This run uses the IHP SG13G2 PDK with a modified .lib file. The gates' delay, capacitance and power values were changed, so the results differ from those of the original IHP SG13G2. The other PDK files (.lef, .gds, wire RC) are unchanged.

[src/rtl/riscv_pkg.sv]
// Shared RV32I load/store definitions: funct3 size/sign codes and the
// LSU controller state encoding.
package riscv_pkg;

  // Load size/sign encodings
  localparam logic [2:0] F3_LB  = 3'b000;
  localparam logic [2:0] F3_LH  = 3'b001;
  localparam logic [2:0] F3_LW  = 3'b010;
  localparam logic [2:0] F3_LBU = 3'b100;
  localparam logic [2:0] F3_LHU = 3'b101;

  // Store size encodings
  localparam logic [2:0] F3_SB  = 3'b000;
  localparam logic [2:0] F3_SH  = 3'b001;
  localparam logic [2:0] F3_SW  = 3'b010;

  typedef enum logic [1:0] {
    IDLE  = 2'd0,
    ISSUE = 2'd1,
    WAIT  = 2'd2,
    RESP  = 2'd3
  } lsu_state_e;

endpackage

[src/rtl/lsu_mem_ctrl_if.sv]
// Bundle of the pipeline request/response handshake and the data memory bus.
// The master modport is the LSU controller itself: it initiates on the memory
// side and responds on the pipeline side. The slave modport is the
// environment (pipeline stage plus memory).
interface lsu_mem_ctrl_if;

  logic        req_valid;
  logic        req_ready;
  logic        req_we;
  logic [2:0]  req_funct3;
  logic [31:0] req_addr;
  logic [31:0] req_wdata;

  logic        resp_valid;
  logic [31:0] resp_rdata;
  logic        resp_err;

  logic        mem_req;
  logic        mem_gnt;
  logic        mem_we;
  logic [31:0] mem_addr;
  logic [31:0] mem_wdata;
  logic [3:0]  mem_wstrb;
  logic        mem_rvalid;
  logic [31:0] mem_rdata;

  modport master (
    input  req_valid, req_we, req_funct3, req_addr, req_wdata,
    input  mem_gnt, mem_rvalid, mem_rdata,
    output req_ready, resp_valid, resp_rdata, resp_err,
    output mem_req, mem_we, mem_addr, mem_wdata, mem_wstrb
  );

  modport slave (
    output req_valid, req_we, req_funct3, req_addr, req_wdata,
    output mem_gnt, mem_rvalid, mem_rdata,
    input  req_ready, resp_valid, resp_rdata, resp_err,
    input  mem_req, mem_we, mem_addr, mem_wdata, mem_wstrb
  );

endinterface

[src/rtl/lsu_align.sv]
// Purely combinational size/alignment helper for the LSU: store byte strobes
// and lane replication, legality check, and load lane extraction/extension.
module lsu_align
  import riscv_pkg::*;
(
  input  logic        we,
  input  logic [2:0]  funct3,
  input  logic [31:0] addr,
  input  logic [31:0] wdata,
  input  logic [31:0] mem_rdata,
  output logic [3:0]  wstrb,
  output logic [31:0] wdata_rep,
  output logic [31:0] rdata_ext,
  output logic        illegal
);

  logic [7:0]  lane_b;
  logic [15:0] lane_h;

  assign lane_b = mem_rdata[{addr[1:0], 3'b000} +: 8];
  assign lane_h = addr[1] ? mem_rdata[31:16] : mem_rdata[15:0];

  // Decode size/sign: stores produce strobes and replicated data, loads
  // produce the extended lane; unknown codes and misalignment flag illegal.
  always_comb begin
    wstrb     = 4'b0000;
    wdata_rep = 32'h0;
    rdata_ext = 32'h0;
    illegal   = 1'b0;
    if (we) begin
      case (funct3)
        F3_SB: begin
          wstrb     = 4'b0001 << addr[1:0];
          wdata_rep = {4{wdata[7:0]}};
        end
        F3_SH: begin
          wstrb     = 4'b0011 << {addr[1], 1'b0};
          wdata_rep = {2{wdata[15:0]}};
          illegal   = addr[0];
        end
        F3_SW: begin
          wstrb     = 4'b1111;
          wdata_rep = wdata;
          illegal   = |addr[1:0];
        end
        default: illegal = 1'b1;
      endcase
    end else begin
      case (funct3)
        F3_LB:  rdata_ext = {{24{lane_b[7]}}, lane_b};
        F3_LBU: rdata_ext = {24'h0, lane_b};
        F3_LH: begin
          rdata_ext = {{16{lane_h[15]}}, lane_h};
          illegal   = addr[0];
        end
        F3_LHU: begin
          rdata_ext = {16'h0, lane_h};
          illegal   = addr[0];
        end
        F3_LW: begin
          rdata_ext = mem_rdata;
          illegal   = |addr[1:0];
        end
        default: illegal = 1'b1;
      endcase
    end
  end

endmodule

[src/rtl/lsu_mem_ctrl.sv]
// Load/store initiator between EX/MEM and the data memory port. Handles one
// request at a time, drives a word-addressed memory with byte strobes and
// returns an extended load result or an error pulse.
module lsu_mem_ctrl
  import riscv_pkg::*;
#(
  parameter int TIMEOUT = 16
) (
  input  logic          clk,
  input  logic          rst_n,
  lsu_mem_ctrl_if.master bus
);

  localparam int CNT_W = (TIMEOUT > 1) ? $clog2(TIMEOUT) : 1;

  lsu_state_e  state_q, state_d;
  logic        we_q;
  logic [2:0]  funct3_q;
  logic [31:0] addr_q;
  logic [31:0] wdata_q;
  logic [31:0] rdata_q;
  logic        err_q;
  logic [CNT_W-1:0] cnt_q;

  logic        is_idle;
  logic        cur_we;
  logic [2:0]  cur_funct3;
  logic [31:0] cur_addr;
  logic [31:0] cur_wdata;
  logic [3:0]  al_wstrb;
  logic [31:0] al_wdata;
  logic [31:0] al_rdata;
  logic        al_illegal;
  logic        timeout_hit;

  // In IDLE the aligner judges the incoming request; afterwards it works on
  // the latched copy so the memory bus stays stable while the pipeline moves.
  assign is_idle    = (state_q == IDLE);
  assign cur_we     = is_idle ? bus.req_we     : we_q;
  assign cur_funct3 = is_idle ? bus.req_funct3 : funct3_q;
  assign cur_addr   = is_idle ? bus.req_addr   : addr_q;
  assign cur_wdata  = is_idle ? bus.req_wdata  : wdata_q;

  assign timeout_hit = (TIMEOUT > 0) && (cnt_q == CNT_W'(TIMEOUT - 1));

  lsu_align u_align (
    .we        (cur_we),
    .funct3    (cur_funct3),
    .addr      (cur_addr),
    .wdata     (cur_wdata),
    .mem_rdata (bus.mem_rdata),
    .wstrb     (al_wstrb),
    .wdata_rep (al_wdata),
    .rdata_ext (al_rdata),
    .illegal   (al_illegal)
  );

  // State register; reset aborts any access in flight.
  always_ff @(posedge clk or negedge rst_n) begin
    if (!rst_n) state_q <= IDLE;
    else        state_q <= state_d;
  end

  // Request latch, response data/error capture and WAIT cycle counter.
  always_ff @(posedge clk or negedge rst_n) begin
    if (!rst_n) begin
      we_q     <= 1'b0;
      funct3_q <= 3'b000;
      addr_q   <= 32'h0;
      wdata_q  <= 32'h0;
      rdata_q  <= 32'h0;
      err_q    <= 1'b0;
      cnt_q    <= '0;
    end else begin
      case (state_q)
        IDLE: begin
          if (bus.req_valid) begin
            we_q     <= bus.req_we;
            funct3_q <= bus.req_funct3;
            addr_q   <= bus.req_addr;
            wdata_q  <= bus.req_wdata;
            rdata_q  <= 32'h0;
            err_q    <= al_illegal;
            cnt_q    <= '0;
          end
        end
        WAIT: begin
          if (bus.mem_rvalid)   rdata_q <= al_rdata;
          else if (timeout_hit) err_q   <= 1'b1;
          else                  cnt_q   <= cnt_q + CNT_W'(1);
        end
        default: ;
      endcase
    end
  end

  // Next-state and Moore outputs; every output is quiet outside its state.
  always_comb begin
    state_d        = state_q;
    bus.req_ready  = 1'b0;
    bus.resp_valid = 1'b0;
    bus.resp_rdata = 32'h0;
    bus.resp_err   = 1'b0;
    bus.mem_req    = 1'b0;
    bus.mem_we     = 1'b0;
    bus.mem_addr   = 32'h0;
    bus.mem_wdata  = 32'h0;
    bus.mem_wstrb  = 4'b0000;
    case (state_q)
      IDLE: begin
        bus.req_ready = 1'b1;
        if (bus.req_valid) state_d = al_illegal ? RESP : ISSUE;
      end
      ISSUE: begin
        bus.mem_req   = 1'b1;
        bus.mem_we    = we_q;
        bus.mem_addr  = {addr_q[31:2], 2'b00};
        bus.mem_wdata = al_wdata;
        bus.mem_wstrb = al_wstrb;
        if (bus.mem_gnt) state_d = we_q ? RESP : WAIT;
      end
      WAIT: begin
        if (bus.mem_rvalid || timeout_hit) state_d = RESP;
      end
      RESP: begin
        bus.resp_valid = 1'b1;
        bus.resp_rdata = rdata_q;
        bus.resp_err   = err_q;
        state_d        = IDLE;
      end
      default: state_d = IDLE;
    endcase
  end

endmodule

[src/flat_wrapper.sv]
// flat-port wrapper written by rule: the top's interface ports become plain ports
module lsu_mem_ctrl_flat import riscv_pkg::*;
#(
  parameter int TIMEOUT = 16
)
  (clk, rst_n, bus_req_valid, bus_req_we, bus_req_funct3, bus_req_addr, bus_req_wdata, bus_mem_gnt, bus_mem_rvalid, bus_mem_rdata, bus_req_ready, bus_resp_valid, bus_resp_rdata, bus_resp_err, bus_mem_req, bus_mem_we, bus_mem_addr, bus_mem_wdata, bus_mem_wstrb);
  lsu_mem_ctrl_if bus_i ();
  input  logic clk;
  input  logic rst_n;
  input wire logic [$bits(bus_i.req_valid)-1:0] bus_req_valid;
  input wire logic [$bits(bus_i.req_we)-1:0] bus_req_we;
  input wire logic [$bits(bus_i.req_funct3)-1:0] bus_req_funct3;
  input wire logic [$bits(bus_i.req_addr)-1:0] bus_req_addr;
  input wire logic [$bits(bus_i.req_wdata)-1:0] bus_req_wdata;
  input wire logic [$bits(bus_i.mem_gnt)-1:0] bus_mem_gnt;
  input wire logic [$bits(bus_i.mem_rvalid)-1:0] bus_mem_rvalid;
  input wire logic [$bits(bus_i.mem_rdata)-1:0] bus_mem_rdata;
  output wire logic [$bits(bus_i.req_ready)-1:0] bus_req_ready;
  output wire logic [$bits(bus_i.resp_valid)-1:0] bus_resp_valid;
  output wire logic [$bits(bus_i.resp_rdata)-1:0] bus_resp_rdata;
  output wire logic [$bits(bus_i.resp_err)-1:0] bus_resp_err;
  output wire logic [$bits(bus_i.mem_req)-1:0] bus_mem_req;
  output wire logic [$bits(bus_i.mem_we)-1:0] bus_mem_we;
  output wire logic [$bits(bus_i.mem_addr)-1:0] bus_mem_addr;
  output wire logic [$bits(bus_i.mem_wdata)-1:0] bus_mem_wdata;
  output wire logic [$bits(bus_i.mem_wstrb)-1:0] bus_mem_wstrb;
  assign bus_i.req_valid = bus_req_valid;
  assign bus_i.req_we = bus_req_we;
  assign bus_i.req_funct3 = bus_req_funct3;
  assign bus_i.req_addr = bus_req_addr;
  assign bus_i.req_wdata = bus_req_wdata;
  assign bus_i.mem_gnt = bus_mem_gnt;
  assign bus_i.mem_rvalid = bus_mem_rvalid;
  assign bus_i.mem_rdata = bus_mem_rdata;
  assign bus_req_ready = bus_i.req_ready;
  assign bus_resp_valid = bus_i.resp_valid;
  assign bus_resp_rdata = bus_i.resp_rdata;
  assign bus_resp_err = bus_i.resp_err;
  assign bus_mem_req = bus_i.mem_req;
  assign bus_mem_we = bus_i.mem_we;
  assign bus_mem_addr = bus_i.mem_addr;
  assign bus_mem_wdata = bus_i.mem_wdata;
  assign bus_mem_wstrb = bus_i.mem_wstrb;
  lsu_mem_ctrl #(.TIMEOUT(TIMEOUT)) u_core (.clk(clk), .rst_n(rst_n), .bus(bus_i));
endmodule
[config.mk]
export PLATFORM = ihp-sg13g2
export DESIGN_NAME = lsu_mem_ctrl_flat
export DESIGN_NICKNAME = d
export VERILOG_FILES = /design/src/rtl/riscv_pkg.sv /design/src/rtl/lsu_mem_ctrl_if.sv /design/src/rtl/lsu_align.sv /design/src/rtl/lsu_mem_ctrl.sv /design/src/flat_wrapper.sv
export SDC_FILE = /design/constraint.sdc
export NUM_CORES = 1
export LEC_CHECK = 0
export BUFFER_PORTS_ARGS = -buffer_cell sg13g2_buf_2
export CAP_MARGIN = 0
export CORE_MARGIN = 17
export CORE_UTILIZATION = 53
export CTS_CLUSTER_SIZE = 5
export DETAILED_ROUTE_END_ITERATION = 8
export LIB_FILES = /design/modified/sg13g2_stdcell_typ_1p20V_25C.lib
export PLACE_DENSITY = 0.85
export SETUP_SLACK_MARGIN = 0.05
export SYNTH_ARGS = -nofsm -noshare
export SYNTH_HDL_FRONTEND = slang
export SYNTH_SLANG_ARGS = --single-unit
export TNS_END_PERCENT = 100
[constraint.sdc]
create_clock -name clk -period 1.7 [get_ports clk]
set_input_delay 0.085 -clock clk [delete_from_list [all_inputs] [get_ports clk]]
set_output_delay 0.085 -clock clk [all_outputs]
set_load 0.02 [all_outputs]
[ihp-sg13g2_excerpts/config.mk]
# Some lines of ihp-sg13g2/config.mk
# The design's config.mk overrides what is set with ?=.
export DONT_USE_CELLS += \
sg13g2_lgcp_1 \
sg13g2_sighold \
sg13g2_slgcp_1 \
sg13g2_dfrbp_2
export IO_PLACER_V ?= Metal2
export IO_PLACER_H ?= Metal3
export CORE_MARGIN ?= 17.5
export PLACE_DENSITY ?= 0.65
export MIN_ROUTING_LAYER    ?= Metal2
export MAX_ROUTING_LAYER    ?= Metal5
[ihp-sg13g2_excerpts/tech.lef]
# Some lines of ihp-sg13g2/lef/sg13g2_tech.lef
LAYER Metal1
  TYPE ROUTING ;
  DIRECTION HORIZONTAL ;
  PITCH 0.42 ;
  WIDTH 0.16 ;
END Metal1
LAYER Metal2
  TYPE ROUTING ;
  DIRECTION VERTICAL ;
  PITCH 0.48 ;
  WIDTH 0.20 ;
END Metal2
LAYER Metal3
  TYPE ROUTING ;
  DIRECTION HORIZONTAL ;
  PITCH 0.42 ;
  WIDTH 0.20 ;
END Metal3
LAYER Metal4
  TYPE ROUTING ;
  DIRECTION VERTICAL ;
  PITCH 0.48 ;
  WIDTH 0.20 ;
END Metal4
LAYER Metal5
  TYPE ROUTING ;
  DIRECTION HORIZONTAL ;
  PITCH 0.42 ;
  WIDTH 0.20 ;
END Metal5
# Some lines of ihp-sg13g2/lef/sg13g2_stdcell.lef
SITE CoreSite
  CLASS CORE ;
  SIZE 0.48 BY 3.78 ;
END CoreSite
[ihp-sg13g2_excerpts/setRC.tcl]
# Some lines of ihp-sg13g2/setRC.tcl
# kohm/um and pF/um, for estimates until the routed wires are extracted.
set_layer_rc -layer Metal2 -resistance 2.53519E-03 -capacitance 1.69121E-04
set_layer_rc -layer Metal3 -resistance 1.54329E-03 -capacitance 1.82832E-04
set_layer_rc -layer Metal4 -resistance 6.31424E-04 -capacitance 1.66454E-04
set_layer_rc -layer Metal5 -resistance 6.84051E-04 -capacitance 8.57431E-05
set_wire_rc -signal -resistance 2.07259E-03 -capacitance 1.73072E-04
set_wire_rc -clock -resistance 2.48603E-03 -capacitance 1.44812E-04
[ihp-sg13g2_excerpts/modified/cells.lib]
/* Modified .lib (not the original IHP SG13G2 values) */
/* Excerpt of the modified library that the flow read. It holds, for a selection of cell families,
   the type with the most instances after synthesis of the first run. Some cells of the worst setup
   path after synthesis of the first run are included. Delay tables are given for some arcs of that
   path, cut to the rows and columns near its slews and loads. Of an arc's conditions, only those
   that set its delay on the path are kept. Further tables are examples, with their first few index
   points only. Everything else is left out. */
/* /design/modified/sg13g2_stdcell_typ_1p20V_25C.lib (modified) */
library (sg13g2_stdcell_typ_1p20V_25C) {
  delay_model : table_lookup;
  capacitive_load_unit (1,pf);
  leakage_power_unit : "1pW";
  time_unit : "1ns";
  voltage_unit : "1V";
  nom_voltage : 1.2;
  power_lut_template (POWER_7x7ds1) {
    variable_1 : input_transition_time;
    variable_2 : total_output_net_capacitance;
  }
  lu_table_template (TIMING_DELAY_7x7ds1) {
    variable_1 : input_net_transition;
    variable_2 : total_output_net_capacitance;
  }
  power_lut_template (passive_POWER_7x1ds1) {
    variable_1 : input_transition_time;
  }
  cell (sg13g2_a22oi_1) {
    area : 10.8486;
    cell_leakage_power : 152.752;
    pin (Y) {
      direction : "output";
      function : "!((A1*A2)+(B1*B2))";
      timing () {
        related_pin : "B2";
        timing_sense : negative_unate;
        timing_type : combinational;
        when : "(A1 * !A2)";
        cell_rise (TIMING_DELAY_7x7ds1) {
          index_1 ("0.0186, 0.0966");
          index_2 ("0.001, 0.0234");
          values ( \
            "0.0435004, 0.16135", \
            "0.0682793, 0.192821" \
          );
        }
      }
      internal_power () {
        related_pin : "B2";
        rise_power (POWER_7x7ds1) {
          index_1 ("0.0186, 0.0966");
          index_2 ("0.001, 0.0234, 0.039");
          values ( \
            "0.00253527, 0.00277467, 0.00276312", \
            "0.00227583, 0.00255314, 0.00261233" \
          );
        }
      }
    }
    pin (A1) {
      direction : "input";
      capacitance : 0.00232771;
    }
    pin (A2) {
      direction : "input";
      capacitance : 0.00232177;
    }
    pin (B1) {
      direction : "input";
      capacitance : 0.0022784;
    }
    pin (B2) {
      direction : "input";
      capacitance : 0.00226154;
    }
  }
  cell (sg13g2_and2_1) {
    area : 9.072;
    cell_leakage_power : 136.234;
    pin (X) {
      direction : "output";
      function : "(A*B)";
      timing () {
        related_pin : "A";
        timing_sense : positive_unate;
        timing_type : combinational;
        cell_rise (TIMING_DELAY_7x7ds1) {
          index_1 ("0.0186, 0.0966");
          index_2 ("0.001, 0.0234");
          values ( \
            "0.0696124, 0.141836", \
            "0.103412, 0.176657" \
          );
        }
      }
    }
    pin (A) {
      direction : "input";
      capacitance : 0.00246628;
    }
    pin (B) {
      direction : "input";
      capacitance : 0.00246004;
    }
  }
  cell (sg13g2_buf_2) {
    area : 9.072;
    cell_leakage_power : 167.021;
    pin (X) {
      direction : "output";
      function : "A";
    }
    pin (A) {
      direction : "input";
      capacitance : 0.00259307;
    }
  }
  cell (sg13g2_buf_4) {
    area : 14.5152;
    pin (X) {
      direction : "output";
      function : "A";
      timing () {
        related_pin : "A";
        timing_sense : positive_unate;
        timing_type : combinational;
        cell_fall (TIMING_DELAY_7x7ds1) {
          index_1 ("0.0186, 0.0966");
          index_2 ("0.001, 0.0936");
          values ( \
            "0.0605713, 0.122847", \
            "0.0968497, 0.160103" \
          );
        }
      }
    }
    pin (A) {
      direction : "input";
      capacitance : 0.00366513;
    }
  }
  cell (sg13g2_dfrbpq_1) {
    area : 48.9888;
    cell_leakage_power : 321.625;
    pin (Q) {
      direction : "output";
      function : "IQ";
      timing () {
        related_pin : "CLK";
        timing_sense : non_unate;
        timing_type : rising_edge;
        cell_fall (TIMING_DELAY_7x7ds1) {
          index_1 ("0.0186, 0.0966");
          index_2 ("0.001, 0.0234");
          values ( \
            "0.209828, 0.2844", \
            "0.260976, 0.33572" \
          );
        }
      }
    }
    pin (CLK) {
      direction : "input";
      capacitance : 0.00279738;
      internal_power () {
        rise_power (passive_POWER_7x1ds1) {
          index_1 ("0.0186, 0.0966");
          values ( \
            "0.00961072, 0.00927463" \
          );
        }
      }
    }
    pin (D) {
      direction : "input";
      capacitance : 0.00143382;
    }
    pin (RESET_B) {
      direction : "input";
      capacitance : 0.00513753;
    }
    ff (IQ,IQN) {
      clear : "RESET_B'";
      clocked_on : "CLK";
      next_state : "D";
    }
  }
  cell (sg13g2_inv_1) {
    area : 5.4432;
    cell_leakage_power : 60.4831;
    pin (Y) {
      direction : "output";
      function : "!(A)";
      timing () {
        related_pin : "A";
        timing_sense : negative_unate;
        timing_type : combinational;
        cell_rise (TIMING_DELAY_7x7ds1) {
          index_1 ("0.0186, 0.0966, 0.174");
          index_2 ("0.001, 0.0234");
          values ( \
            "0.0267341, 0.110366", \
            "0.0517834, 0.165593", \
            "0.0642971, 0.209339" \
          );
        }
      }
    }
    pin (A) {
      direction : "input";
      capacitance : 0.00206456;
    }
  }
  cell (sg13g2_mux2_1) {
    area : 18.144;
    cell_leakage_power : 234.022;
    pin (X) {
      direction : "output";
      function : "(!S*A0)+(S*A1)";
      timing () {
        related_pin : "S";
        timing_sense : negative_unate;
        timing_type : combinational;
        when : "(A0 * !A1)";
        cell_rise (TIMING_DELAY_7x7ds1) {
          index_1 ("0.0186, 0.0966, 0.174");
          index_2 ("0.001, 0.0234");
          values ( \
            "0.100539, 0.160779", \
            "0.129511, 0.189842", \
            "0.147529, 0.207837" \
          );
        }
      }
      internal_power () {
        related_pin : "S";
        rise_power (POWER_7x7ds1) {
          index_1 ("0.0186, 0.0966, 0.174");
          index_2 ("0.001, 0.0234");
          values ( \
            "0.00980291, 0.010214", \
            "0.00970426, 0.0100945", \
            "0.00967057, 0.00998431" \
          );
        }
      }
    }
    pin (A0) {
      direction : "input";
      capacitance : 0.0020298;
    }
    pin (A1) {
      direction : "input";
      capacitance : 0.00210577;
    }
    pin (S) {
      direction : "input";
      capacitance : 0.00368673;
    }
  }
  cell (sg13g2_nand2_1) {
    area : 7.2576;
    cell_leakage_power : 64.9965;
    pin (Y) {
      direction : "output";
      function : "!(A*B)";
    }
    pin (A) {
      direction : "input";
      capacitance : 0.00256848;
    }
    pin (B) {
      direction : "input";
      capacitance : 0.00265053;
    }
  }
  cell (sg13g2_nand2_2) {
    area : 10.8864;
    pin (Y) {
      direction : "output";
      function : "!(A*B)";
      timing () {
        related_pin : "A";
        timing_sense : negative_unate;
        timing_type : combinational;
        cell_fall (TIMING_DELAY_7x7ds1) {
          index_1 ("0.0186, 0.0966");
          index_2 ("0.001, 0.0468, 0.078");
          values ( \
            "0.0316453, 0.146475, 0.222283", \
            "0.0554772, 0.193669, 0.270398" \
          );
        }
      }
    }
    pin (A) {
      direction : "input";
      capacitance : 0.00497654;
    }
    pin (B) {
      direction : "input";
      capacitance : 0.00508469;
    }
  }
  cell (sg13g2_nor2_1) {
    area : 7.2576;
    cell_leakage_power : 69.6557;
    pin (Y) {
      direction : "output";
      function : "!(A+B)";
      timing () {
        related_pin : "A";
        timing_sense : negative_unate;
        timing_type : combinational;
        cell_rise (TIMING_DELAY_7x7ds1) {
          index_1 ("0.0186, 0.0966");
          index_2 ("0.001, 0.0234, 0.039");
          values ( \
            "0.0557907, 0.22998, 0.349386", \
            "0.0872621, 0.271373, 0.391181" \
          );
        }
      }
    }
    pin (A) {
      direction : "input";
      capacitance : 0.00206766;
    }
    pin (B) {
      direction : "input";
      capacitance : 0.00198496;
    }
  }
  cell (sg13g2_o21ai_1) {
    area : 9.072;
    cell_leakage_power : 108.91;
    pin (Y) {
      direction : "output";
      function : "!((A1+A2)*B1)";
      timing () {
        related_pin : "A1";
        timing_sense : negative_unate;
        timing_type : combinational;
        cell_rise (TIMING_DELAY_7x7ds1) {
          index_1 ("0.0186, 0.0966");
          index_2 ("0.001, 0.0234");
          values ( \
            "0.0568153, 0.190083", \
            "0.0810461, 0.217627" \
          );
        }
      }
    }
    pin (A1) {
      direction : "input";
      capacitance : 0.00300068;
    }
    pin (A2) {
      direction : "input";
      capacitance : 0.00297313;
    }
    pin (B1) {
      direction : "input";
      capacitance : 0.00285657;
    }
  }
  cell (sg13g2_or2_1) {
    area : 9.072;
    cell_leakage_power : 99.9586;
    pin (X) {
      direction : "output";
      function : "(A+B)";
      timing () {
        related_pin : "A";
        timing_sense : positive_unate;
        timing_type : combinational;
        cell_fall (TIMING_DELAY_7x7ds1) {
          index_1 ("0.0186, 0.0966");
          index_2 ("0.001, 0.0234");
          values ( \
            "0.0769645, 0.130622", \
            "0.101333, 0.155673" \
          );
        }
      }
    }
    pin (A) {
      direction : "input";
      capacitance : 0.00246875;
    }
    pin (B) {
      direction : "input";
      capacitance : 0.00229712;
    }
  }
  cell (sg13g2_tielo) {
    area : 7.2576;
    cell_leakage_power : 61.8974;
    pin (L_LO) {
      direction : "output";
      function : "0";
    }
  }
  cell (sg13g2_xnor2_1) {
    area : 14.5152;
    cell_leakage_power : 124.651;
    pin (Y) {
      direction : "output";
      function : "!(A^B)";
      timing () {
        related_pin : "A";
        timing_sense : non_unate;
        timing_type : combinational;
        cell_rise (TIMING_DELAY_7x7ds1) {
          index_1 ("0.0186, 0.0966");
          index_2 ("0.001, 0.0234");
          values ( \
            "0.0783304, 0.268438", \
            "0.11799, 0.31476" \
          );
        }
      }
    }
    pin (A) {
      direction : "input";
      capacitance : 0.004385;
    }
    pin (B) {
      direction : "input";
      capacitance : 0.00396888;
    }
  }
}
# results with the modified .lib
# [Yosys cells after proc, flatten, opt, wreduce, memory -nomap -nowiden]
# Cells that the tools add are included.
[word_totals] register_bits=107 out_inout_bits=105 word_cells=79
[op_classes] addsub=1 eq_ne=15 n_shift=3 mux=40 reduce_logical=12
[ops] operator="$mux 32" n=8
[ops] operator="$pmux 32 s5" n=1
[ops] operator="$pmux 32 s3" n=1
[ops] operator="$pmux 32 s2" n=1
[ops] operator="$shiftx 32x6->8" n=1
[ops] operator="$mux 4" n=5
[ops] operator="$mux 16" n=1
[ops] operator="$pmux 4 s3" n=1
[ops] operator="$mux 1" n=11
[ops] operator="$mux 2" n=5
[ops] operator="$ne 2x2->1 const B" n=5
[ops] operator="$pmux 2 s4" n=1
[ops] operator="$pmux 4 s2" n=1
[ops] operator="$reduce_and 4->1" n=2
[ops] operator="$eq 3x3->1 const B" n=2
[ops] operator="$pmux 1 s3" n=2
[ops] operator="$reduce_and 3->1" n=2
[ops] operator="$reduce_or 2->1" n=3
[ops] operator="$add 4x1->4 const B" n=1
[ops] operator="$eq 2x2->1 const B" n=2
[ops] operator="$eq 4x4->1 const B" n=1
[ops] operator="$ne 2x1->1 const B" n=2
[ops] operator="$shl 1x2->4 const A" n=1
[ops] operator="$shl 2x2->4 const A" n=1
[ops] operator="10 further kinds" n=10

# [Longest topological paths before layout]
# Gate-level depths: netlist of the first run.
[logic_depth] word_depth=9 ltp_mapped=11 mapped_depth_nobuf=6

# [Cells and area by module]
# A second synthesis of the first run with hierarchy kept.
[unflattened] hier_cells=759 hier_area_um2=12417.3
[modules_own_cells] mod="lsu_mem_ctrl" instances=1 cells_each=523 area_per_inst_um2=10187.8
[modules_own_cells] mod="lsu_align" instances=1 cells_each=236 area_per_inst_um2=2229.5

# [Least setup slack after synthesis of the first run]
# No wires, ideal clock.
[synth_timing] kind="reg-to-reg" startpoint="register u_core.state_q[1]" endpoint="register u_core.rdata_q[18]" arrival_time_ns=1.183 required_time_ns=1.536 setup_slack_ns=0.353 stages_incl_launch_ff=12 n_path_buf=6 period_less_slack_ns=1.347 path_cell_list="dfrbpq_1 -> buf_8 -> or2_1 -> buf_4 -> mux2_1 -> buf_4 -> buf_8 -> mux2_1 -> a22oi_1 -> buf_8 -> buf_16 -> nand2_2"
[synth_between] elab_chain_cells=7 elab_cells_between_ends=20
[synth_rtl] element="from (decl)" line="lsu_mem_ctrl.sv:16" source="lsu_state_e state_q, state_d;"
[synth_rtl] element="from (signal assigned)" line="lsu_mem_ctrl.sv:61" source="else state_q <= state_d;"
[synth_rtl] element="$logic_not 2->1" line="lsu_mem_ctrl.sv:38, lsu_mem_ctrl.sv:75"
[synth_rtl] element="$mux 2 or $mux 3 (tied branches)" line="lsu_mem_ctrl.sv:41, lsu_mem_ctrl.sv:40"
[synth_rtl] element="$shiftx 32x6->8, or another cell as far along" line="lsu_align.sv:20" source="assign lane_b = mem_rdata[{addr[1:0], 3'b000} +: 8];"
[synth_rtl] element="$pmux 32 s5" line="lsu_align.sv:49" source="case (funct3)"
[synth_rtl] element="$mux 32" line="lsu_align.sv:30" source="if (we) begin"
[synth_rtl] element="$mux 32" line="lsu_mem_ctrl.sv:88" source="if (bus.mem_rvalid) rdata_q <= al_rdata;"
[synth_rtl] element="$pmux 32 s2" line="lsu_mem_ctrl.sv:75" source="case (state_q)"
[synth_rtl] element="to (signal assigned)" line="lsu_mem_ctrl.sv:88"
[synth_rtl] element="to (decl)" line="lsu_mem_ctrl.sv:21" source="logic [31:0] rdata_q;"
# Several ways; a longest one is shown, not always the timed one. The select of a mux whose other input is x is not followed.
# A chain may end at the register's enable or synchronous reset.

# [Worst setup path in the final report of the first run]
[layout_timing] startpoint="register u_core.state_q[0]" endpoint="output port bus_mem_wdata[2]"
[layout_between] elab_chain_cells=6 elab_cells_between_ends=11
[layout_rtl] element="$logic_not 2->1" line="lsu_mem_ctrl.sv:38" source="assign is_idle = (state_q == IDLE);"
[layout_rtl] element="$mux 3" line="lsu_mem_ctrl.sv:40" source="assign cur_funct3 = is_idle ? bus.req_funct3 : funct3_q;"
[layout_rtl] element="$eq 3x2->1, or another cell as far along" line="lsu_align.sv:31" source="case (funct3)"
[layout_rtl] element="$pmux 32 s3" line="lsu_align.sv:31"
[layout_rtl] element="$mux 32" line="lsu_align.sv:30"
[layout_rtl] element="$mux 32 *" line="lsu_mem_ctrl.sv:109" source="case (state_q)"
[layout_rtl] element="to (decl)" line="flat_wrapper.sv:25" source="output wire logic [$bits(bus_i.mem_wdata)-1:0] bus_mem_wdata;"
# Mark *: on every way between the ends. The rest lies on a longest branch, timed or not.

# [Use of the excerpt's cells after synthesis of the first run]
[synth_cells_by_type] lib_cell="mux2_1" n=121 area_um2=2195.4
[synth_cells_by_type] lib_cell="dfrbpq_1" n=107 area_um2=5241.8
[synth_cells_by_type] lib_cell="and2_1" n=68 area_um2=616.9
[synth_cells_by_type] lib_cell="a22oi_1" n=58 area_um2=629.2
[synth_cells_by_type] lib_cell="nand2_1" n=41 area_um2=297.6
[synth_cells_by_type] lib_cell="nor2_1" n=35 area_um2=254.0
[synth_cells_by_type] lib_cell="buf_2" n=20 area_um2=181.4
[synth_cells_by_type] lib_cell="o21ai_1" n=15 area_um2=136.1
[synth_cells_by_type] lib_cell="inv_1" n=12 area_um2=65.3
[synth_cells_by_type] lib_cell="nand2_2" n=11 area_um2=119.8
[synth_cells_by_type] lib_cell="buf_4" n=10 area_um2=145.2
[synth_cells_by_type] lib_cell="or2_1" n=2 area_um2=18.1
[synth_cells_by_type] lib_cell="xnor2_1" n=1 area_um2=14.5
[synth_cells_by_type] lib_cell="tielo" n=1 area_um2=7.3
[synth_cells_by_type] lib_cell="other types (20)" n=111 area_um2=1444.3
[synth_cells_by_type] lib_cell="total" n=613 area_um2=11366.8

# [Worst setup path after synthesis of the first run, arc by arc]
# No wires, ideal clock.
[synth_path_start] kind="reg-to-reg" launch_clk_at_ns=0.0000
[synth_arcs] lib_cell="dfrbpq_1" pins="CLK -> Q" edges="rise -> fall" input_transition_ns=0.0000 fanout=1 load_cap_pF=0.0083 arc_delay_ns=0.2220 t_out_ns=0.2220
[synth_arcs] lib_cell="buf_8" pins="A -> X" edges="fall -> fall" input_transition_ns=0.0483 fanout=10 load_cap_pF=0.0232 arc_delay_ns=0.0825 t_out_ns=0.3046
[synth_arcs] lib_cell="or2_1" pins="A -> X" edges="fall -> fall" input_transition_ns=0.0245 fanout=1 load_cap_pF=0.0035 arc_delay_ns=0.0848 t_out_ns=0.3894
[synth_arcs] lib_cell="buf_4" pins="A -> X" edges="fall -> fall" input_transition_ns=0.0245 fanout=5 load_cap_pF=0.0197 arc_delay_ns=0.0759 t_out_ns=0.4653
[synth_arcs] lib_cell="mux2_1" pins="S -> X" edges="fall -> rise" input_transition_ns=0.0293 fanout=1 load_cap_pF=0.0038 arc_delay_ns=0.1121 t_out_ns=0.5774
[synth_arcs] lib_cell="buf_4" pins="A -> X" edges="rise -> rise" input_transition_ns=0.0314 fanout=2 load_cap_pF=0.0158 arc_delay_ns=0.0871 t_out_ns=0.6645
[synth_arcs] lib_cell="buf_8" pins="A -> X" edges="rise -> rise" input_transition_ns=0.0327 fanout=10 load_cap_pF=0.0580 arc_delay_ns=0.0825 t_out_ns=0.7470
[synth_arcs] lib_cell="mux2_1" pins="S -> X" edges="rise -> fall" input_transition_ns=0.0412 fanout=2 load_cap_pF=0.0044 arc_delay_ns=0.1378 t_out_ns=0.8848
[synth_arcs] lib_cell="a22oi_1" pins="B2 -> Y" edges="fall -> rise" input_transition_ns=0.0338 fanout=1 load_cap_pF=0.0086 arc_delay_ns=0.0889 t_out_ns=0.9737
[synth_arcs] lib_cell="buf_8" pins="A -> X" edges="rise -> rise" input_transition_ns=0.0992 fanout=7 load_cap_pF=0.0330 arc_delay_ns=0.1040 t_out_ns=1.0777
[synth_arcs] lib_cell="buf_16" pins="A -> X" edges="rise -> rise" input_transition_ns=0.0323 fanout=10 load_cap_pF=0.0506 arc_delay_ns=0.0702 t_out_ns=1.1479
[synth_arcs] lib_cell="nand2_2" pins="A -> Y" edges="rise -> fall" input_transition_ns=0.0263 fanout=1 load_cap_pF=0.0014 arc_delay_ns=0.0351 t_out_ns=1.1830
[synth_capture] arrival_time_ns=1.1830 required_time_ns=1.5364 setup_slack_ns=0.3534

# results with the modified .lib
==> qor.txt, run 1 <==
Fill cells: 821
CTS tree: done
Sequential element share of the synthesized area: 46.11%
Clk Latency, worst-skew pair: 280 ps
First-pass GRT wire length: 45,730 um
Synth Instances: 613
Row count: 38
Final hold slack: 18.26 ps
All-Layer GR Usage: 12.18%
Critical Path RT: 1620 ps
PwrDens: 847.8 nW/um2
Final Max Tran Viols: 0
Reg clk slew, reported paths: 30 ps
CP Capture Type: output pin
Worst Hold Class: input pin to flop
Vias per std cell: 6.596
Routed Antenna Nets: 0
Starting density of the core: 54.24%
Vias in the first global route: 6,142
Max-Cap Viols: 0
Routed wl Metal3: 12,160 um
R2R cell count: 8
Largest net degree at the start of global routing: 17
Syn Area/Cell: 18.55 um2
Critical path class: flop to output pin
Worst reg2reg path endpoint: u_core.rdata_q[28]
DP Area: 13,240 um2
Diodes inserted: 0
Unrepaired setup endpoints after global routing: yes
Dpl ws: 60.57 ps
FF/Latch Area: 5245 um2
Power Total: 13.07 mW
Vias: 6,213
Hold path depth: 2
Cells after DPL: 846
Clock Skew: 3.924 ps
Reg2Reg Setup Slack: 60 ps
DIE HEIGHT: 180.5 um
Initial DRC count: 473
CP Launch Type: flop
Status: complete, but fails checks
Final setup vio count: 0
DR pass1 iterations: 5
Fin nets: 1,044
Final worst path period share: 98.62%
Final Non-Filler Cells: 942
# DRC: 0
WL/cell: 33.12 um
CORE AREA: 20,960 um2
H-tree levels: 4
TritonCTS Buffers: 17
Slew @ Worst Pin: 323.9 ps
Ports: 210
Number of port buffers: 207
Worst Path Max Fanout: 8
Initial antenna violation count: 0
Seq cells post-synth: 107
Final Hold Vio Count: 0
Die area: 32,570 um2
Clock buffer depth: 2
Worst vdd ir: 6.063 mV
Routed Metal2 length: 16,580 um
Grt total ovfl: 0
Detailed Route WL: 31,200 um
Failing checks: max-fanout violations
Max-fanout violation count: 1
End of the worst hold path: u_core.addr_q[1]
Distinct cells, synth: 34
Final worst setup slack: 23.50 ps
CTS sink cnt: 107
Post-route cell area: 15,420 um2
Relative slew slack: 87.08%
Syn-to-layout area delta: 35.61%
Metal4 WL: 2430 um
Die X: 180.5 um
Well-Tap Cells: 0
Yosys warns: 1
GP Congestion: 0.5936
Arrival time at the worst endpoint: 1590 ps
Mapped cell area: 11,370 um2
Area occupied by multi-input gates: 5532 um2
RR Startpoint: u_core.state_q[1]
Clock Tree Root: buf_8
HPWL after DPL: 22,750 um
Final Critical Period: 1676 ps
Worst Hold Launch: bus_req_addr[1]
Leak Pwr: 489.6 nW
Share of layout cells above drive strength 1: 33.44%
Fmax: 0.5965 GHz
[worst max-delay path by stage]
stage | end | slack [ps] | start
finish | bus_mem_wdata[2] | 20 | u_core.state_q[0]
global route | bus_mem_wdata[2] | -60 | u_core.state_q[0]
global placement | bus_mem_wdata[28] | 150 | u_core.state_q[1]
detailed placement | bus_mem_wdata[27] | 60 | u_core.state_q[1]
CTS | bus_mem_wdata[13] | 40 | u_core.state_q[0]
floorplan | u_core.rdata_q[18] | 350 | u_core.state_q[1]
[report_power, final]
group | switching [mW] | total, mW | internal, mW
Sequential | 0.432 | 4.81 | 4.37
Combinational | 2.42 | 5.59 | 3.18
Clock | 0.710 | 2.67 | 1.96
[sequential cells by signal, indices dropped and copies added (netlist names)]
register         flops
u_core.addr_q       32
u_core.cnt_q         4
u_core.err_q         1
u_core.funct3_q      3
u_core.rdata_q      32
u_core.state_q       2
u_core.wdata_q      32
u_core.we_q          1
[synth_stat cells]
library cell | instances | area [um2]
or2_1 | 2 | 18.14
or4_1 | 1 | 14.52
a21o_1 | 4 | 50.80
buf_1 | 17 | 123.4
nor2_2 | 4 | 43.55
mux2_1 | 121 | 2195
nand2_2 | 11 | 119.8
a21oi_1 | 16 | 145.2
buf_4 | 10 | 145.2
buf_16 | 1 | 45.36
nor3_1 | 4 | 36.29
nand2_1 | 41 | 297.6
buf_2 | 20 | 181.4
inv_2 | 1 | 7.258
buf_8 | 6 | 141.5
dfrbpq_1 | 107 | 5242
a221oi_1 | 5 | 72.58
nand4_1 | 1 | 10.89
nand3b_1 | 2 | 25.40
o21ai_1 | 15 | 136.1
xnor2_1 | 1 | 14.52
nand3_1 | 13 | 117.9
and2_1 | 68 | 616.9
nor2b_1 | 14 | 127.0
tielo | 1 | 7.258
nor3_2 | 1 | 16.33
nor2_1 | 35 | 254.0
inv_1 | 12 | 65.32
nand2b_1 | 7 | 63.50
a22oi_1 | 58 | 629.2
mux4_1 | 9 | 342.9
nor4_1 | 3 | 32.66
xor2_1 | 1 | 14.52
and3_1 | 1 | 12.70
[area by class of cell]
class                      count  share of cell area (%)
clock buffer                  22                   5.155
inverter                      13                  0.5414
multi-input combinational    438                   35.88
sequential                   107                   34.02
tie                            2                 0.09415
timing repair buffer         360                   24.30
[logic make-up after synthesis]
logic type	count (synthesis)	share of synthesized area, %
and+or+nand+nor	208	15.90
muxes	130	22.33
DFF	107	46.11
AOI/OAI and AO/OA	98	9.095
buffers and inverters	67	6.241
xor gates and xnor gates	2	0.2554
other	1	0.06385
[repair_timing]
action,4_1_cts,5_1_grt
endpoints found under the setup margin,71,83
resized for setup,23,48
setup buffers,6,8
pin swaps,6,8
hold buffers,53,7
endpoints found under the hold margin,53,7
[per-layer routing]
| layer | global-route usage (%) | up-vias | part of all wire [%] |
|---|---|---|---|
| Metal3 | 17.04 | 359 | 39 |
| Metal1 | - | 2909 | - |
| Metal5 | 0 | - | 0.064 |
| Metal4 | 1.098 | 5 | 7.8 |
| Metal2 | 32.61 | 2940 | 53 |
[worst max-delay path: stages, from the launching register on]
cell	delay, ps
dfrbpq_1	240
buf_4	100
nor4_2	260
a21o_1	150
buf_8	90
o21ai_1	70
buf_2	120
nor2b_1	140
buf_2	150
[layout by cell type, fill, tap and decap left out, types with 2 or more instances in the layout]
cell           netlist  routed
buf_1               17      57
nand2_2             11      13
nor2_2               4      21
and2_1              68      68
dfrbpq_1           107     105
nor4_2               0       2
mux2_1             121     120
o21ai_1             15      15
buf_2               20     234
inv_4                0       2
a221oi_1             5       5
buf_4               10       6
or2_1                2       2
mux4_1               9       9
nand3_1             13      13
dfrbpq_2             0       2
nor2b_1             14      11
inv_1               12      10
a22oi_1             58      58
nor3_1               4       4
dlygate4sd3_1        0      60
a21o_1               4       3
nand3b_1             2       2
a21oi_2              0       3
buf_8                6       9
nand2b_1             7       7
a21oi_1             16      13
buf_16               1      16
nand2_1             41      39
tielo                1       2
nor2b_2              0       3
nor2_1              35      18
[metrics by stage]
stage          TNS (ps)  util (%)
2_1_floorplan         0         -
3_3_place_gp          0     63.17
3_5_place_dp          0     63.17
4_1_cts               0     71.71
5_1_grt          -80.24     73.55
6_report              0     73.55
No activity file was read; power rests on OpenSTA's default activity.
==> run 2: changes to the inputs <==
CORE_UTILIZATION = 40   (was 53)
CTS_CLUSTER_DIAMETER = 150   (was unset)
PLACE_DENSITY = 0.67   (was 0.85)
# results with the modified .lib
==> run 2 against run 1 <==
Combinational power is 1% lower. Clock power hardly changed. Largest cell class unchanged. The flow still finishes with violations (max-fanout violations). Fmax is 3.6% higher. Critical path type unchanged.
==> qor.txt, run 2 (synthesis results as in run 1) <==
Status: complete, but fails checks
Failing checks: max-fanout violations
Worst reg2reg path endpoint: u_core.rdata_q[16]
Well-Tap Cells: 0
H-tree levels: 4
Final setup vio count: 0
Final worst path period share: 95.22%
Grt total ovfl: 0
Worst Hold Class: input pin to flop
Reg clk slew, reported paths: 30 ps
CP Capture Type: output pin
Clock Skew: 5.345 ps
Worst vdd ir: 9.995 mV
RR Startpoint: u_core.state_q[0]
Most frequent cells in the layout: buf_2 (231), mux2_1 (118), dfrbpq_1 (105)
Relative slew slack: 87.43%
Final hold slack: 18.55 ps
Power Total: 12.95 mW
GP Congestion: 0.5894
Post-route cell area: 15,620 um2
PwrDens: 829.3 nW/um2
Internal Power: 9.612 mW
WL/cell: 29.54 um
CP Launch Type: flop
Worst Path Max Fanout: 8
TritonCTS Buffers: 17
DR pass1 iterations: 4
Starting density of the core: 40.69%
Hold path depth: 3
Detailed Route WL: 28,300 um
Largest net degree at the start of global routing: 17
Fin nets: 1,060
CTS sink cnt: 107
Final Critical Period: 1619 ps
Vias in the first global route: 6,068
NetSw: 3.338 mW
Vias per std cell: 6.009
Number of port buffers: 207
DP Area: 13,270 um2
Clk Latency, worst-skew pair: 290 ps
Final Hold Vio Count: 0
All-Layer GR Usage: 8.976%
Most common cell after layout, fill and taps aside: buf_2
Max-fanout violation count: 1
CTS tree: done
Leak Pwr: 920.1 nW
Setup TNS: 0 ps
Max-Cap Viols: 0
R2R cell count: 7
Clk network pwr share: 20.8%
CORE AREA: 27,940 um2
Critical Path RT: 1620 ps
Critical path class: flop to output pin
Arrival time at the worst endpoint: 1530 ps
Initial antenna violation count: 0
Unrepaired setup endpoints after global routing: yes
End of the worst hold path: u_core.state_q[1]
Initial DRC count: 309
Fmax: 0.6178 GHz
Final Max Tran Viols: 0
Clock Tree Root: buf_8
Sequential Power Share: 36.7%
Clock buffer depth: 2
HPWL after DPL: 22,100 um
First-pass GRT wire length: 42,240 um
Routed Antenna Nets: 0
Vias: 5,757
Row count: 44
Switching share of power: 25.77%
DIE HEIGHT: 202.6 um
Die X: 202.6 um
Share of layout cells above drive strength 1: 31.73%
Slew @ Worst Pin: 315.2 ps
Core Util, Final: 55.89%
Reg2Reg Setup Slack: 130 ps
Diodes inserted: 0
Die area: 41,040 um2
# DRC: 0
Worst Hold Launch: bus_mem_gnt
Biggest regs: u_core.addr_q x32, u_core.rdata_q x32, u_core.wdata_q x32
Combinational share of power: 42.5%
Syn-to-layout area delta: 37.36%
Ports: 210
==> run 2: worst max path at each step <==
stage / startpoint / endpoint / slack, ps / depth (start not counted)
after floorplan: u_core.state_q[1] / u_core.rdata_q[18] / 350 / 11
after global placement: u_core.state_q[0] / bus_mem_wdata[4] / 170 / 8
after detailed placement: u_core.state_q[0] / bus_mem_wdata[2] / 130 / 8
after CTS: u_core.state_q[1] / bus_mem_wdata[1] / 50 / 7
after global routing: u_core.state_q[0] / bus_mem_wdata[1] / 7 / 9
final: u_core.state_q[0] / bus_mem_wdata[9] / 80 / 9
==> run 2: cell type report <==
class	instances	area, um2
sequential	107	5245
tie	2	14.52
clock buffer	22	794.7
fill	1477	12330
inverter	13	74.39
timing repair buffer	376	3983
multi-input combinational	438	5505
==> run 2: worst max-delay path, stage by stage, from the launching register on <==
cell and delay (ps):
dfrbpq_2 270, or2_1 110, buf_8 90, buf_16 70, buf_16 60, mux2_1 150
a221oi_1 190, a22oi_1 110, nor2_2 80, buf_2 110
==> run 2: power groups by stage <==
| stage | clock [mW] | combinational [mW] | sequential (mW) |
|---|---|---|---|
| finish | 2.69 | 5.51 | 4.76 |
| floorplan | 0 | 3.77 | 4.61 |
| CTS | 2.73 | 5.09 | 4.76 |
| detailed placement | 0 | 4.80 | 4.78 |
| global placement | 0 | 4.77 | 4.77 |
| global route | 2.82 | 5.89 | 4.85 |
==> run 2: layer usage <==
layer,GRT usage [%],up-vias,wire length [um]
Metal2,22.03,2681,14590
Metal1,-,2938,-
Metal5,0,-,0
Metal4,0.04341,0,950
Metal3,14.67,138,12760
==> run 2: timing repair <==
action                                 in CTS  in global routing
gates cloned                                0                  0
hold buffers                               67                  1
pin swaps                                   6                 15
setup endpoints to repair                  51                 64
gates resized for setup                    16                 41
endpoints found under the hold margin      67                  1
setup buffers                               6                 14
==> run 2: stage by stage <==
stage               setup WS, ps  instances
global placement           172.9        848
finish                     81.29        958
detailed placement         126.8        848
floorplan                  353.4        614
CTS                        54.84        943
global route               6.827        958
==> run 3: changes to the inputs <==
PLACE_DENSITY = unset   (was 0.67)
# results with the modified .lib
==> run 3 against run 2 <==
The run still ends with max-fanout violations unresolved. Count of clock-buffer cells in the layout did not move. Fmax decreased by 0.71%. Final cell count grew 0.42%. Sequential share of layout area is 0.19 points lower. First-iteration DRC count is 14% lower. Critical path depth stayed put. Via count fell by 1.6%. Critical endpoint is now bus_mem_wstrb[3]. Largest power group unchanged.
==> qor.txt, run 3 (synthesis results as in run 1) <==
Max incr delay on CP: 260 ps
Worst vdd ir: 24.71 mV
Critical Path RT: 1620 ps
Vias per std cell: 5.889
DIE HEIGHT: 202.6 um
Final setup vio count: 0
Clock Tree Root: buf_8
DR pass1 iterations: 4
CORE AREA: 27,940 um2
Reg clk slew, reported paths: 30 ps
Row count: 44
Syn-to-layout area delta: 38.08%
First-pass GRT wire length: 42,990 um
PwrDens: 826.3 nW/um2
Final worst path period share: 95.89%
Worst Hold Class: input pin to flop
Routed Metal2 length: 14,380 um
Failing checks: max-fanout violations
Biggest regs: u_core.addr_q x32, u_core.rdata_q x32, u_core.wdata_q x32
Vias: 5,665
Arrival time at the worst endpoint: 1550 ps
Clock buffer depth: 2
Largest net degree at the start of global routing: 17
Die X: 202.6 um
Crit path max-delay cell type: dfrbpq_2
GP Congestion: 0.6200
TritonCTS Buffers: 17
Vias in the first global route: 6,145
Clk Latency, worst-skew pair: 290 ps
Final Max Tran Viols: 0
Ports: 210
Initial DRC count: 267
Max-Cap Viols: 0
Fmax: 0.6134 GHz
HPWL after DPL: 22,390 um
Most common cell after layout, fill and taps aside: buf_2
Leak Pwr: 911.4 nW
Slew @ Worst Pin: 277.7 ps
Unrepaired setup endpoints after global routing: yes
Diodes inserted: 0
CP Capture Type: output pin
WL/cell: 30.12 um
Final Hold Vio Count: 0
Clock Skew: 4.533 ps
Share of layout cells above drive strength 1: 33.47%
Well-Tap Cells: 0
Status: complete, but fails checks
Initial antenna violation count: 0
Worst Path Max Fanout: 4
Grt total ovfl: 0
Max-fanout violation count: 1
H-tree levels: 4
Routed wl Metal3: 13,690 um
Relative slew slack: 88.93%
CTS sink cnt: 107
Top Layer Used: Metal5
Number of port buffers: 207
Starting density of the core: 40.69%
Die area: 41,040 um2
Fin nets: 1,064
All-Layer GR Usage: 9.171%
Routed Antenna Nets: 0
Setup TNS: 0 ps
Power Total: 12.97 mW
Detailed Route WL: 28,980 um
CP Launch Type: flop
Metal4 WL: 877 um
CTS tree: done
Critical path class: flop to output pin
Final Critical Period: 1630 ps
# DRC: 0
Most frequent cells in the layout: buf_2 (236), mux2_1 (115), dfrbpq_1 (106), dlygate4sd3_1 (69), and2_1 (68)
Final hold slack: 17.74 ps
CP cell instances: buf_8, nor4_2, buf_1, a21o_1, buf_8, o21ai_1, buf_2, a21oi_1, buf_2
## run 3: changes by cell type in the layout (fill, tap and decap cells not counted), moves of 2 or more
cell	before	now
buf_1	68	60
buf_2	231	236
mux2_2	3	6
inv_4	0	2
mux2_1	118	115
nor2b_2	1	4
buf_4	5	10
buf_16	18	16
nor2b_1	13	10
buf_8	8	11
## run 3: path summary, 6_finish.rpt
check / slack, ps / depth (start not counted) / startpoint / endpoint
hold reg to reg: 360 / 2 / u_core.wdata_q[31] / u_core.wdata_q[31]
setup reg to reg: 140 / 7 / u_core.state_q[1] / u_core.rdata_q[0]
max in group asynchronous: 1090 / 4 / rst_n / u_core.rdata_q[8]
min in group asynchronous: 80 / 1 / rst_n / u_core.wdata_q[7]
hold / removal: 20 / 3 / bus_mem_rdata[2] / u_core.rdata_q[2]
setup / recovery: 70 / 9 / u_core.state_q[1] / bus_mem_wstrb[3]
## run 3: report_power, final
group / internal [mW] / switching [mW] / total, mW
clock: 1.96 / 0.717 / 2.68
sequential: 4.37 / 0.374 / 4.75
combinational: 3.28 / 2.27 / 5.55
## run 3: final cells by class
| type | instances | area (um2) |
|---|---|---|
| Inverter | 13 | 83.46 |
| Sequential cell | 107 | 5244 |
| Tie cell | 2 | 14.52 |
| Multi-Input combinational cell | 438 | 5523 |
| Timing Repair Buffer | 380 | 4039 |
| Clock buffer | 22 | 794.7 |
| Fill cell | 1485 | 12240 |
## run 3: what timing repair did
| action | 4_1_cts | 5_1_grt |
|---|---|---|
| resized for setup | 21 | 53 |
| endpoints found under the setup margin | 66 | 98 |
| endpoints found under the hold margin | 69 | 0 |
| hold buffers | 69 | 0 |
| pin swaps | 3 | 6 |
| setup buffers | 3 | 16 |
## run 3: layer usage
metal   GRT usage, %  vias to the layer above
Metal5             0                        -
Metal4        0.1628                        2
Metal3         15.78                      103
Metal2         21.36                     2620
Metal1             -                     2940
## run 3: through the flow
step / cell area [um2] / setup slack (ps) / utilization (%) / instances
2_1_floorplan: 11380 / 353.4 / - / 614
3_3_place_gp: 13310 / 168.4 / 47.62 / 852
3_5_place_dp: 13310 / 138.4 / 47.62 / 852
4_1_cts: 15320 / 55.59 / 54.83 / 946
5_1_grt: 15700 / -18.78 / 56.18 / 962
6_report: 15700 / 69.79 / 56.18 / 962
## run 3: worst max-delay path: cells and delay by family, from the launching register on
kind / cells / cell delay, ps
AOI/OAI and AO/OA: 3 / 250
and+or+nand+nor: 1 / 240
buffers and inverters: 5 / 500
DFF: 1 / 260
